==> config.mk <==
export PLATFORM = ihp-sg13g2
export DESIGN_NAME = regdump_scanner
export DESIGN_NICKNAME = d
export VERILOG_FILES = /design/src/rtl/regdump_scanner_pkg.sv /design/src/rtl/regdump_scanner_out_reg.sv /design/src/rtl/regdump_scanner.sv
export SDC_FILE = /design/constraint.sdc
export NUM_CORES = 1
export LEC_CHECK = 0
export BUFFER_PORTS_ARGS = -buffer_cell sg13g2_buf_2
export CAP_MARGIN = 0
export CORE_UTILIZATION = 43
export DETAILED_ROUTE_END_ITERATION = 10
export PLACE_DENSITY_LB_ADDON = 0.05
export REMOVE_ABC_BUFFERS = 1
export SETUP_SLACK_MARGIN = 0.4
export SYNTH_ARGS = -nofsm -noshare
export SYNTH_HDL_FRONTEND = slang
export SYNTH_SLANG_ARGS = --single-unit
==> constraint.sdc <==
create_clock -name clk -period 3 [get_ports clk]
set_clock_uncertainty 0.15 [all_clocks]
set_input_delay 0.6 -clock clk [delete_from_list [all_inputs] [get_ports clk]]
set_output_delay 0.6 -clock clk [all_outputs]
set_load 0.005 [all_outputs]
==> src/rtl/regdump_scanner_pkg.sv <==
// regdump_scanner_pkg: shared types, defaults and helpers for the register-dump scanner.
// Revision 1.0
`default_nettype none

package regdump_scanner_pkg;

  typedef enum logic [1:0] {
    ST_IDLE   = 2'd0,
    ST_READ   = 2'd1,
    ST_SEND_A = 2'd2,
    ST_SEND_B = 2'd3
  } state_e;

  localparam int NREG_DEFAULT = 32;
  localparam int DW_DEFAULT   = 32;
  localparam int AW_DEFAULT   = 5;

  // The register file is only safe to walk while both read ports are open and loads are blocked.
  function automatic logic is_frozen(input logic a_en, input logic b_en, input logic ld_en);
    return a_en & b_en & ~ld_en;
  endfunction

endpackage

`default_nettype wire

==> src/rtl/regdump_scanner_out_reg.sv <==
// regdump_scanner_out_reg: registered valid/ready output stage with stall-hold of data and index.
// Revision 1.0
`default_nettype none

module regdump_scanner_out_reg #(
  parameter int AW = 5,
  parameter int DW = 32
) (
  input  logic          clk,
  input  logic          rst,
  input  logic          load,
  input  logic          clear,
  input  logic [DW-1:0] load_data,
  input  logic [AW-1:0] load_idx,
  input  logic          out_ready,
  output logic [DW-1:0] out_data,
  output logic [AW-1:0] out_idx,
  output logic          out_valid
);

  logic [DW-1:0] data_q, data_d;
  logic [AW-1:0] idx_q, idx_d;
  logic          valid_q, valid_d;

  // A load in the same cycle as an accept replaces the word, so back-to-back words need no bubble.
  always_comb begin
    data_d  = data_q;
    idx_d   = idx_q;
    valid_d = valid_q;
    if (clear) begin
      valid_d = 1'b0;
    end else if (load) begin
      data_d  = load_data;
      idx_d   = load_idx;
      valid_d = 1'b1;
    end else if (valid_q && out_ready) begin
      valid_d = 1'b0;
    end
  end

  always_ff @(posedge clk) begin
    if (rst) begin
      data_q  <= '0;
      idx_q   <= '0;
      valid_q <= 1'b0;
    end else begin
      data_q  <= data_d;
      idx_q   <= idx_d;
      valid_q <= valid_d;
    end
  end

  assign out_data  = data_q;
  assign out_idx   = idx_q;
  assign out_valid = valid_q;

endmodule

`default_nettype wire

==> src/rtl/regdump_scanner.sv <==
// regdump_scanner: walks a frozen register file pairwise (A=even, B=odd) and streams each word out.
// Revision 1.0
`default_nettype none

module regdump_scanner
  import regdump_scanner_pkg::*;
#(
  parameter int NREG = NREG_DEFAULT,
  parameter int AW   = AW_DEFAULT,
  parameter int DW   = DW_DEFAULT
) (
  input  logic          clk,
  input  logic          rst,
  input  logic          start,
  input  logic          a_en,
  input  logic          b_en,
  input  logic          ld_en,
  output logic [AW-1:0] ra_addr,
  output logic [AW-1:0] rb_addr,
  input  logic [DW-1:0] rd_a,
  input  logic [DW-1:0] rd_b,
  output logic [DW-1:0] out_data,
  output logic [AW-1:0] out_idx,
  output logic          out_valid,
  input  logic          out_ready,
  output logic          busy,
  output logic          done,
  output logic          abort
);

  localparam int             P_W    = AW - 1;
  localparam logic [P_W-1:0] P_LAST = P_W'(NREG / 2 - 1);

  state_e         state_q, state_d;
  logic [P_W-1:0] p_q, p_d;
  logic [DW-1:0]  b_h_q, b_h_d;
  logic           busy_q, busy_d;
  logic           done_q, done_d;
  logic           abort_q, abort_d;

  logic           frozen;
  logic           hs;
  logic           ld;
  logic           clr;
  logic [DW-1:0]  ld_data;
  logic [AW-1:0]  ld_idx;

  assign frozen  = is_frozen(a_en, b_en, ld_en);
  assign hs      = out_valid & out_ready;
  assign ra_addr = {p_q, 1'b0};
  assign rb_addr = {p_q, 1'b1};

  always_comb begin
    state_d = state_q;
    p_d     = p_q;
    b_h_d   = b_h_q;
    busy_d  = busy_q;
    done_d  = 1'b0;
    abort_d = 1'b0;
    ld      = 1'b0;
    clr     = 1'b0;
    ld_data = '0;
    ld_idx  = '0;
    // Losing the freeze cancels the walk outright; the partially sent pair is not resumed.
    if (state_q != ST_IDLE && !frozen) begin
      state_d = ST_IDLE;
      busy_d  = 1'b0;
      abort_d = 1'b1;
      clr     = 1'b1;
    end else begin
      case (state_q)
        ST_IDLE: begin
          if (start && frozen) begin
            state_d = ST_READ;
            busy_d  = 1'b1;
            p_d     = '0;
          end
        end
        ST_READ: begin
          b_h_d   = rd_b;
          ld      = 1'b1;
          ld_data = rd_a;
          ld_idx  = {p_q, 1'b0};
          state_d = ST_SEND_A;
        end
        ST_SEND_A: begin
          if (hs) begin
            ld      = 1'b1;
            ld_data = b_h_q;
            ld_idx  = {p_q, 1'b1};
            state_d = ST_SEND_B;
          end
        end
        ST_SEND_B: begin
          if (hs) begin
            if (p_q == P_LAST) begin
              state_d = ST_IDLE;
              busy_d  = 1'b0;
              done_d  = 1'b1;
            end else begin
              p_d     = p_q + P_W'(1);
              state_d = ST_READ;
            end
          end
        end
        default: begin
          state_d = ST_IDLE;
          busy_d  = 1'b0;
        end
      endcase
    end
  end

  always_ff @(posedge clk) begin
    if (rst) begin
      state_q <= ST_IDLE;
      p_q     <= '0;
      b_h_q   <= '0;
      busy_q  <= 1'b0;
      done_q  <= 1'b0;
      abort_q <= 1'b0;
    end else begin
      state_q <= state_d;
      p_q     <= p_d;
      b_h_q   <= b_h_d;
      busy_q  <= busy_d;
      done_q  <= done_d;
      abort_q <= abort_d;
    end
  end

  assign busy  = busy_q;
  assign done  = done_q;
  assign abort = abort_q;

  regdump_scanner_out_reg #(
    .AW (AW),
    .DW (DW)
  ) u_out_reg (
    .clk       (clk),
    .rst       (rst),
    .load      (ld),
    .clear     (clr),
    .load_data (ld_data),
    .load_idx  (ld_idx),
    .out_ready (out_ready),
    .out_data  (out_data),
    .out_idx   (out_idx),
    .out_valid (out_valid)
  );

endmodule

`default_nettype wire

Word level (Yosys, flattened, before mapping)
Index checks and enable logic that the tools add are counted.
- output and inout bits: 51
- flip-flop bits (word level): 79
- input port bits: 71
- bitwise gates (word level): 8
- muxes and demuxes: 26
- add/sub/neg operators: 1
- reduce and logical (&&, ||, !) cells: 16
- equality and inequality tests: 9
- operators by type and width (operator ; number):
    $mux W32 ; 2
    $pmux W32 S2 ; 1
    $mux W4 ; 3
    $mux W1 ; 10
    $mux W5 ; 2
    $ne A2 B2 Y1 const B ; 5
    $pmux W5 S2 ; 1
    $pmux W2 S4 ; 1
    $pmux W4 S2 ; 1
    $mux W2 ; 3
    $reduce_bool A2 Y1 ; 3
    $not A1 Y1 ; 5
    $reduce_and A5 Y1 ; 1
    $add A4 B1 Y4 const B ; 1
    $eq A2 B2 Y1 const B ; 2
    $eq A4 B4 Y1 const B ; 1
    $pmux W1 S2 ; 2
    $reduce_and A2 Y1 ; 2
    $reduce_and A4 Y1 ; 1
    $reduce_or A2 Y1 ; 2
    $reduce_or A4 Y1 ; 1
    $and A1 B1 Y1 ; 3
    $logic_and A1 B1 Y1 ; 3
    $reduce_and A3 Y1 ; 1
    other kinds (3) ; 3

Longest topological paths before layout
Gate-level depths: netlist (run 1).
- depth after elaboration: 7
- gate-level depth with buffers: 8

Modules after synthesis
A second synthesis (run 1) with hierarchy kept.
- cell total of the unflattened synthesis: 451
- area, all modules: 7517.6 sq um
- modules (own cells, without submodules) (module ; cells each ; instances ; sequential area each (sq um) ; area an instance (sq um)):
    regdump_scanner ; 284 ; 1 ; 2008.5 ; 4004.9
    regdump_scanner_out_reg ; 167 ; 1 ; 1861.6 ; 3512.7

Worst setup path before layout (run 1)
No wires, ideal clock.
- kind: input -> register
- from: input port ld_en
- to: register p_q[3]
- data required time: 2730 ps
- arrival: 1180 ps
- setup slack: 1549 ps
- library setup time: 120 ps
- buffers on the path: 2
- stages on the path: 6
- cell sequence: nand3b_1 -> buf_2 -> buf_4 -> nor3_1 -> a21oi_1 -> nor2_1
- word-level cells in the longest chain between the ends: 6
- elaborated cells on any way between the ends: 8
- those cells by class: 1 x eq/ne; 3 x bitwise; 4 x reduce/logical
- RTL lines (what ; RTL line ; text):
    start, declared ; regdump_scanner.sv:17 ; input logic ld_en,
    $not A1 Y1 (*) ; regdump_scanner_pkg.sv:20 ; return a_en & b_en & ~ld_en;
    $and A1 B1 Y1 (*) ; regdump_scanner_pkg.sv:20 ;
    branches (longest 3 deep; another with $ne A2 B2 Y1) ; - ;
    $reduce_and A5 Y1 (no line) (*) ; - ;
    end signal, assigned ; regdump_scanner.sv:124 ; p_q <= p_d;
    end, declared ; regdump_scanner.sv:35 ; logic [P_W-1:0] p_q, p_d;
Every way passes the cells marked *.
A chain may end at the register's enable or synchronous reset.

Worst setup path in the final report (run 1)
- from: register state_q[0]
- to: register b_h_q[1]
- word-level cells in the longest chain between the ends: 4
- elaborated cells on any way between the ends: 5
- those cells by class: 1 x eq/ne; 1 x bitwise; 3 x reduce/logical
- RTL lines (what ; RTL line ; text):
    start, declared ; regdump_scanner.sv:34 ; state_e state_q, state_d;
    start signal, assigned ; regdump_scanner.sv:123 ; state_q <= state_d;
    $reduce_bool A2 Y1 ; regdump_scanner.sv:65 ; if (state_q != ST_IDLE && !frozen) begin
    $logic_and A1 B1 Y1 ; regdump_scanner.sv:65 ;
    $not A1 Y1 (no line) ; - ;
    $reduce_and A2 Y1 (no line) (*) ; - ;
    end signal, assigned ; regdump_scanner.sv:125 ; b_h_q <= b_h_d;
    end, declared ; regdump_scanner.sv:36 ; logic [DW-1:0] b_h_q, b_h_d;
Every way passes the cells marked *; elsewhere a longest branch is shown, timed or not.

==> impl_metrics.csv, run 1 <==
group,metric,value,unit
min_path,timing.hold.worst.class,"reg2reg",
placed_design,placed_wire_length_estimate,13.0,mm
routing,routed_wire_length_per_instance,23.8,um
synth,mean_cell_area_of_the_mapped_netlist,16.5,um^2
synth,post_synth_inst_count,460,
timing,fin_crit_sh,64.6,%
floorplan,die_wd,168,um
routing,drcViolationCount,0,
power_and_ir_drop,worst_ir_drop_vdd,3.67,mV
grt,grt_overall_usage,8.09,%
synth,yosys_register_bits,79,
status,failing_checks,"fanout limit",
placed_design,dp.cells,666,
setup_path,worstReg2RegStart,"state_q[0]",
run,drv.max_cap_violation_count,0,
finish,area_grow_syn2layout,22.5,%
synth,synthFlopType,"sg13g2_dfrbpq_1",
floorplan,ios,122,
finish,final_nets,756,
finish,ant_diodes,0,
clocking,cts_tree,"done",
synth,yosys_warnings,1,
grt,grt_first_pass_wirelength,26.0,mm
synth,most_frequently_used_cell_type_in_the_post_synthesis_netlist,"sg13g2_nand2_1",
grt,groute.layer.metal3.usage,12.7,%
clocking,clk-insertion-delay-late,0.33,ns
power_and_ir_drop,power_density,235,nW/um^2
synth,yosys.area.top_type,"sg13g2_dfrbpq_1",
routing,detail_route.vias_per_cell,5.25,
placed_design,count_of_input_and_output_buffers,119,
setup_path,crit_path_start_kind,"register",
floorplan,rows,34,
timing,final_report_setup_violation_count,0,
grt,gr-max-usage-layer,"Metal2",
timing,worst_pin_slew,0.251,ns
timing,pins_over_their_fanout_limit,1,
floorplan,die_area,28200,um^2
routing,detail_route.first_pass.iterations,4,
synth,synth_top_cells_by_area,"sg13g2_dfrbpq_1, sg13g2_nand2_1, sg13g2_a21oi_1",
setup_path,ff2ff_setup_slack,1.06,ns
synth,post-synth-top-area-fraction,51.0,%
routing,route.layer.metal2.wl,8.83,mm
clocking,clkSlewWorstSetupHoldPaths,0.03,ns
timing,grt_setup_unrepaired,"no",
setup_path,reg2regPathDepth,7,
floorplan,num_tap_cells,0,
synth,synth_sequential_area_ratio,51.0,%
routing,drt_iter0_markers,161,
grt,grt_max_degree,17,
grt,via_count_of_the_first_global_routing_pass,3941,
clocking,cts.htree.levels,4,
clocking,number_of_clock_buffers_inserted_by_tritoncts,17,
timing,timing.final.hold_violations,0,
floorplan,design.core.area,17000,um^2
setup_path,critical_path_required,3.05,ns
setup_path,rr_endpoint,"b_h_q[1]",
routing,antenna_violating_nets_post_route,0,
clocking,cts-root-buf,"sg13g2_buf_4",
routing,metal4_wirelength,82,um
floorplan,die_height,168,um
clocking,post_cts_resize_count,0,
timing,final_max_slew_viol_count,0,
min_path,hold_path_startpoint,"b_h_q[7]",
synth,syn-cell-area,7580,um^2
setup_path,cp_data_arrival_time,1.99,ns
grt,grt_antenna_before_repair,0,
setup_path,worst-setup-path-type,"reg2reg",
timing,fin_tns_setup,0,ns
finish,layout-drive-gt1-share,20.5,%
setup_path,critPathMaxFanout,8,
routing,metal3_length,7.36,mm
clocking,hold_buffers,0,
clocking,postCtsSetupBuffers,0,
floorplan,start_util,44.5,%
timing,min_period,1.94,ns
routing,postRouteWirelength,16.3,mm
placed_design,gp_routability_congestion,0.521,
status,run_status,"complete, but fails checks",
grt,globalRoutemetal4Util,0,%
min_path,holdPathEnd,"b_h_q[7]",
setup_path,critical_path.endpoint_type,"register",
timing,max_clock_freq,516,MHz
synth,yosys-top-cells-count,"sg13g2_nand2_1, sg13g2_dfrbpq_1, sg13g2_a21oi_1",
min_path,holdPathStages,2,
routing,routed-via-count,3592,
finish,post_layout_nonfiller_instances,684,
clocking,numClockSinks,79,
power_and_ir_drop,power.static_leakage,0.513,uW
synth,netlist-cell-type-count,27,
grt,grt-ovfl-total,0,
clocking,ctsLongestPathBuffers,2,
grt,metal2_usage,20.6,%
timing,max_slew_margin,90.0,%
cell usage in the layout, fill, tap and decap left out, types with 2 or more instances in the layout:
cell type        synthesis  final
sg13g2_nor4_1            2      2
sg13g2_nand2_1         101    101
sg13g2_nand2b_1          3      3
sg13g2_nand4_1           2      2
sg13g2_tiehi             1     80
sg13g2_and2_1            2      2
sg13g2_nor3_1            3      3
sg13g2_nor2b_2           3      3
sg13g2_o21ai_1          43     43
sg13g2_a21oi_1          75     75
sg13g2_a22oi_1           3      3
sg13g2_nor2_1            7      7
sg13g2_dfrbpq_1         79     79
sg13g2_buf_1            18     57
sg13g2_a21o_1           33     33
sg13g2_nand3b_1          2      2
sg13g2_buf_2            11    119
sg13g2_nand3_1          41     41
sg13g2_buf_8            16     16
sg13g2_inv_1             6      7
stage by stage:
stage / total power, uW / setup WS, ns / util [%] / area [um^2] / hold WS (ns)
after floorplan: 1470 / -0.434 / - / 7400 / 0.121
after global placement: 1520 / 1.01 / 52.2 / 8890 / 0.137
after detailed placement: 1520 / 1.04 / 52.2 / 8890 / 0.140
after CTS: 2200 / 1.05 / 54.6 / 9290 / 0.150
after global routing: 2260 / 0.890 / 54.6 / 9290 / 0.166
final: 2190 / 1.06 / 54.6 / 9290 / 0.149
kinds of logic (layout without fill, tap and decap cells):
family | Yosys count | in the layout | synth area share, %
compound gates | 155 | 155 | 20.3
buf+inv | 55 | 200 | 10.4
flops | 79 | 79 | 51.0
other cells | 2 | 81 | 0.191
simple gates | 169 | 169 | 18.1
registers in the layout, indices dropped and copies added (netlist names):
signal,count
done,1
u_out_reg.out_valid,1
busy,1
p_q,4
u_out_reg.out_idx,5
abort,1
u_out_reg.out_data,32
b_h_q,32
state_q,2
final cells by class:
class / count / area (um^2)
fill: 1019 / 7740
multi-input combinational: 324 / 2910
sequential: 79 / 3870
clock inverter: 1 / 5.44
timing repair buffer: 176 / 1490
clock buffer: 17 / 392
inverter: 6 / 32.7
tie: 81 / 588
report_power, final:
| part | switching, uW | internal (uW) |
|---|---|---|
| Combinational | 48.7 | 32.2 |
| Clock | 274 | 402 |
| Sequential | 0.996 | 1430 |
critical path: stages (launching register included):
cell and delay [ns]:
sg13g2_dfrbpq_1 0.24, sg13g2_nor2b_2 0.29, sg13g2_buf_1 0.23, sg13g2_nor2b_2 0.27, sg13g2_buf_1 0.23, sg13g2_buf_1 0.22
sg13g2_nand2_1 0.11, sg13g2_a21oi_1 0.07
per-layer routing:
layer,share of wire (%),up-vias
Metal3,45,20
Metal4,0.50,0
Metal2,54,1571
Metal1,-,2001
Metal5,0,-
worst max-delay path by stage:
stage               start               endpoint  slack, ns  depth (start not counted)
2_1_floorplan       ld_en               b_h_q[0]      -0.43                          4
3_3_place_gp   state_q[0]              b_h_q[10]       1.01                          7
3_5_place_dp    out_ready  u_out_reg.out_data[9]       1.04                          7
4_1_cts        state_q[0]              b_h_q[10]       1.05                          7
5_1_grt        state_q[0]               b_h_q[1]       0.89                          7
6_report       state_q[0]               b_h_q[1]       1.06                          7
(Power assumes the default switching activity.)
==> run 2, diff against run 1 <==
clock period = 1.9 ns   (was 3 ns; I/O delays follow)
==> impl_metrics.csv, run 2 (synthesized netlist as in run 1, its figures left out) <==
group,metric,value,unit
setup_path,crit_path_max_delay_cell_type,"sg13g2_nor2b_2",
power_and_ir_drop,internal_power,2940,uW
power_and_ir_drop,clkPwrFrac,30.9,%
setup_path,crit_path_start_kind,"register",
floorplan,die_area,28200,um^2
grt,grt-ovfl-total,0,
timing,final_max_slew_viol_count,0,
finish,area_grow_syn2layout,24.0,%
timing,worst_pin_slew,0.236,ns
clocking,ctsLongestPathBuffers,2,
finish,ant_diodes,0,
floorplan,die_wd,168,um
grt,grt_overall_usage,7.95,%
finish,layout.cells.most_common_list,"sg13g2_buf_2, sg13g2_nand2_1, sg13g2_tiehi, sg13g2_dfrbpq_1, sg13g2_a21oi_1",
timing,fin_tns_setup,0,ns
timing,max_clock_freq,734,MHz
run,drv.max_cap_violation_count,0,
timing,max_slew_margin,90.6,%
clocking,cts-root-buf,"sg13g2_buf_4",
routing,drcViolationCount,0,
setup_path,critical_path.max_stage_delay,0.24,ns
floorplan,rows,34,
power_and_ir_drop,power_density,367,nW/um^2
finish,seq_area,3870,um^2
setup_path,ff2ff_setup_slack,0.54,ns
setup_path,critPathTopFamily,"simple AND/OR/NAND/NOR gates",
min_path,hold_path_startpoint,"rd_b[26]",
power_and_ir_drop,switching_component_of_the_power,509,uW
setup_path,cp_data_arrival_time,1.41,ns
power_and_ir_drop,power.static_leakage,0.511,uW
routing,detail_route.first_pass.iterations,4,
clocking,cts.htree.levels,4,
clocking,number_of_clock_buffers_inserted_by_tritoncts,17,
timing,setup_slack,0.538,ns
grt,grt_antenna_before_repair,0,
min_path,holdPathEnd,"b_h_q[26]",
grt,grt_max_degree,17,
routing,metal3_length,7.52,mm
timing,fin_crit_sh,71.7,%
setup_path,worstReg2RegStart,"state_q[1]",
finish,layout_commonest_cell,"sg13g2_buf_2",
timing,min_period,1.36,ns
finish,fill_cells,1004,
floorplan,ios,122,
status,run_status,"complete, but fails checks",
setup_path,critical_path_required,1.95,ns
status,failing_checks,"fanout limit",
setup_path,critPathMaxFanout,8,
min_path,holdPathStages,3,
routing,routed_wire_length_per_instance,23.3,um
placed_design,count_of_input_and_output_buffers,119,
routing,route.layer.metal2.wl,8.46,mm
clocking,numClockSinks,79,
grt,via_count_of_the_first_global_routing_pass,3967,
timing,final_report_setup_violation_count,0,
routing,metal4_wirelength,136,um
setup_path,reg2regPathDepth,7,
floorplan,start_util,44.5,%
clocking,clkSlewWorstSetupHoldPaths,0.03,ns
routing,antenna_violating_nets_post_route,0,
timing,pins_over_their_fanout_limit,1,
setup_path,critical_path.endpoint_type,"register",
setup_path,worst-setup-path-type,"reg2reg",
power_and_ir_drop,worst_ir_drop_vdd,6.43,mV
timing,grt_setup_unrepaired,"no",
finish,final_nets,763,
finish,layout-drive-gt1-share,22.3,%
routing,drt_iter0_markers,144,
placed_design,placed_wire_length_estimate,13.0,mm
clocking,clk-insertion-delay-late,0.33,ns
setup_path,critical_path_buf_inv_count,3,
routing,routed-via-count,3612,
routing,postRouteWirelength,16.1,mm
placed_design,place_ws,0.275,ns
setup_path,rr_endpoint,"b_h_q[14]",
floorplan,design.core.area,17000,um^2
power_and_ir_drop,share_comb_of_total_power,3.8,%
routing,detail_route.vias_per_cell,5.23,
floorplan,num_tap_cells,0,
power_and_ir_drop,pwr-share-seq,65.3,%
power_and_ir_drop,netSwitchingFraction,14.8,%
finish,multiInputGateArea,2910,um^2
clocking,cts_tree,"done",
timing,whs,0.0648,ns
setup_path,critical_path.cell_chain,"buf_1 > nor2b_2 > nor2b_2 > buf_8 > buf_4 > nand2_1 > a21oi_1",
placed_design,gp_routability_congestion,0.510,
setup_path,cp_common_cell,"sg13g2_nor2b_2",
timing,timing.final.hold_violations,0,
grt,grt_first_pass_wirelength,25.5,mm
min_path,timing.hold.worst.class,"in2reg",
floorplan,die_height,168,um
## run 2: changes by cell type in the layout (fill, tap and decap cells not counted), sizes merged
| cell | delta |
|---|---|
| buf | +7 |
## run 2: cell type report
type / count / area share (%)
Sequential cell: 79 / 41.1
Multi-Input combinational cell: 324 / 30.9
Timing Repair Buffer: 183 / 17.1
Tie cell: 81 / 6.25
Clock buffer: 17 / 4.17
Inverter: 6 / 0.347
Clock inverter: 1 / 0.0579
## run 2: worst max-delay path by stage
| stage | start | endpoint | slack [ns] | cells past startpoint |
|---|---|---|---|---|
| 2_1_floorplan | ld_en | b_h_q[0] | -1.31 | 4 |
| 6_report | state_q[1] | b_h_q[14] | 0.54 | 7 |
| 3_3_place_gp | ld_en | b_h_q[14] | 0.35 | 7 |
| 5_1_grt | state_q[1] | b_h_q[14] | 0.41 | 7 |
| 4_1_cts | state_q[1] | u_out_reg.out_data[7] | 0.41 | 7 |
| 3_5_place_dp | ld_en | b_h_q[27] | 0.28 | 7 |
## run 2: stage by stage
step	cell area [um^2]	std cells	utilization [%]	power, uW
after floorplan	7400	490	-	2320
after global placement	8970	672	52.7	2400
after detailed placement	8970	672	52.7	2410
after CTS	9380	690	55.1	3480
after global routing	9410	691	55.2	3570
final	9410	691	55.2	3450
## run 2: power by group through the flow
| stage | Clock (uW) | Sequential [uW] | Combinational (uW) |
|---|---|---|---|
| after global routing | 1170 | 2250 | 145 |
| final | 1070 | 2260 | 130 |
| after global placement | 0 | 2280 | 126 |
| after detailed placement | 0 | 2280 | 126 |
| after CTS | 1100 | 2250 | 127 |
| after floorplan | 0 | 2280 | 37.7 |
## run 2: metal layers
layer / vias to the layer above / share of wire, % / GRT usage, %
Metal5: - / 0 / 0
Metal4: 0 / 0.84 / 0.194
Metal3: 27 / 47 / 13.1
Metal2: 1581 / 52 / 19.2
Metal1: 2004 / - / -
## run 2: repair_timing
action / 4_1_cts / 5_1_grt
endpoints found under the setup margin: 13 / 36
hold buffers: 0 / 0
setup buffers: 0 / 1
resized for setup: 2 / 4
## run 2: worst reg2reg max path, stage delays in order (launching register included)
cell and delay [ns]:
sg13g2_dfrbpq_1 0.20, sg13g2_buf_1 0.13, sg13g2_nor2b_2 0.11, sg13g2_nor2b_2 0.24, sg13g2_buf_8 0.15, sg13g2_buf_4 0.11
sg13g2_nand2_1 0.07, sg13g2_a21oi_1 0.08
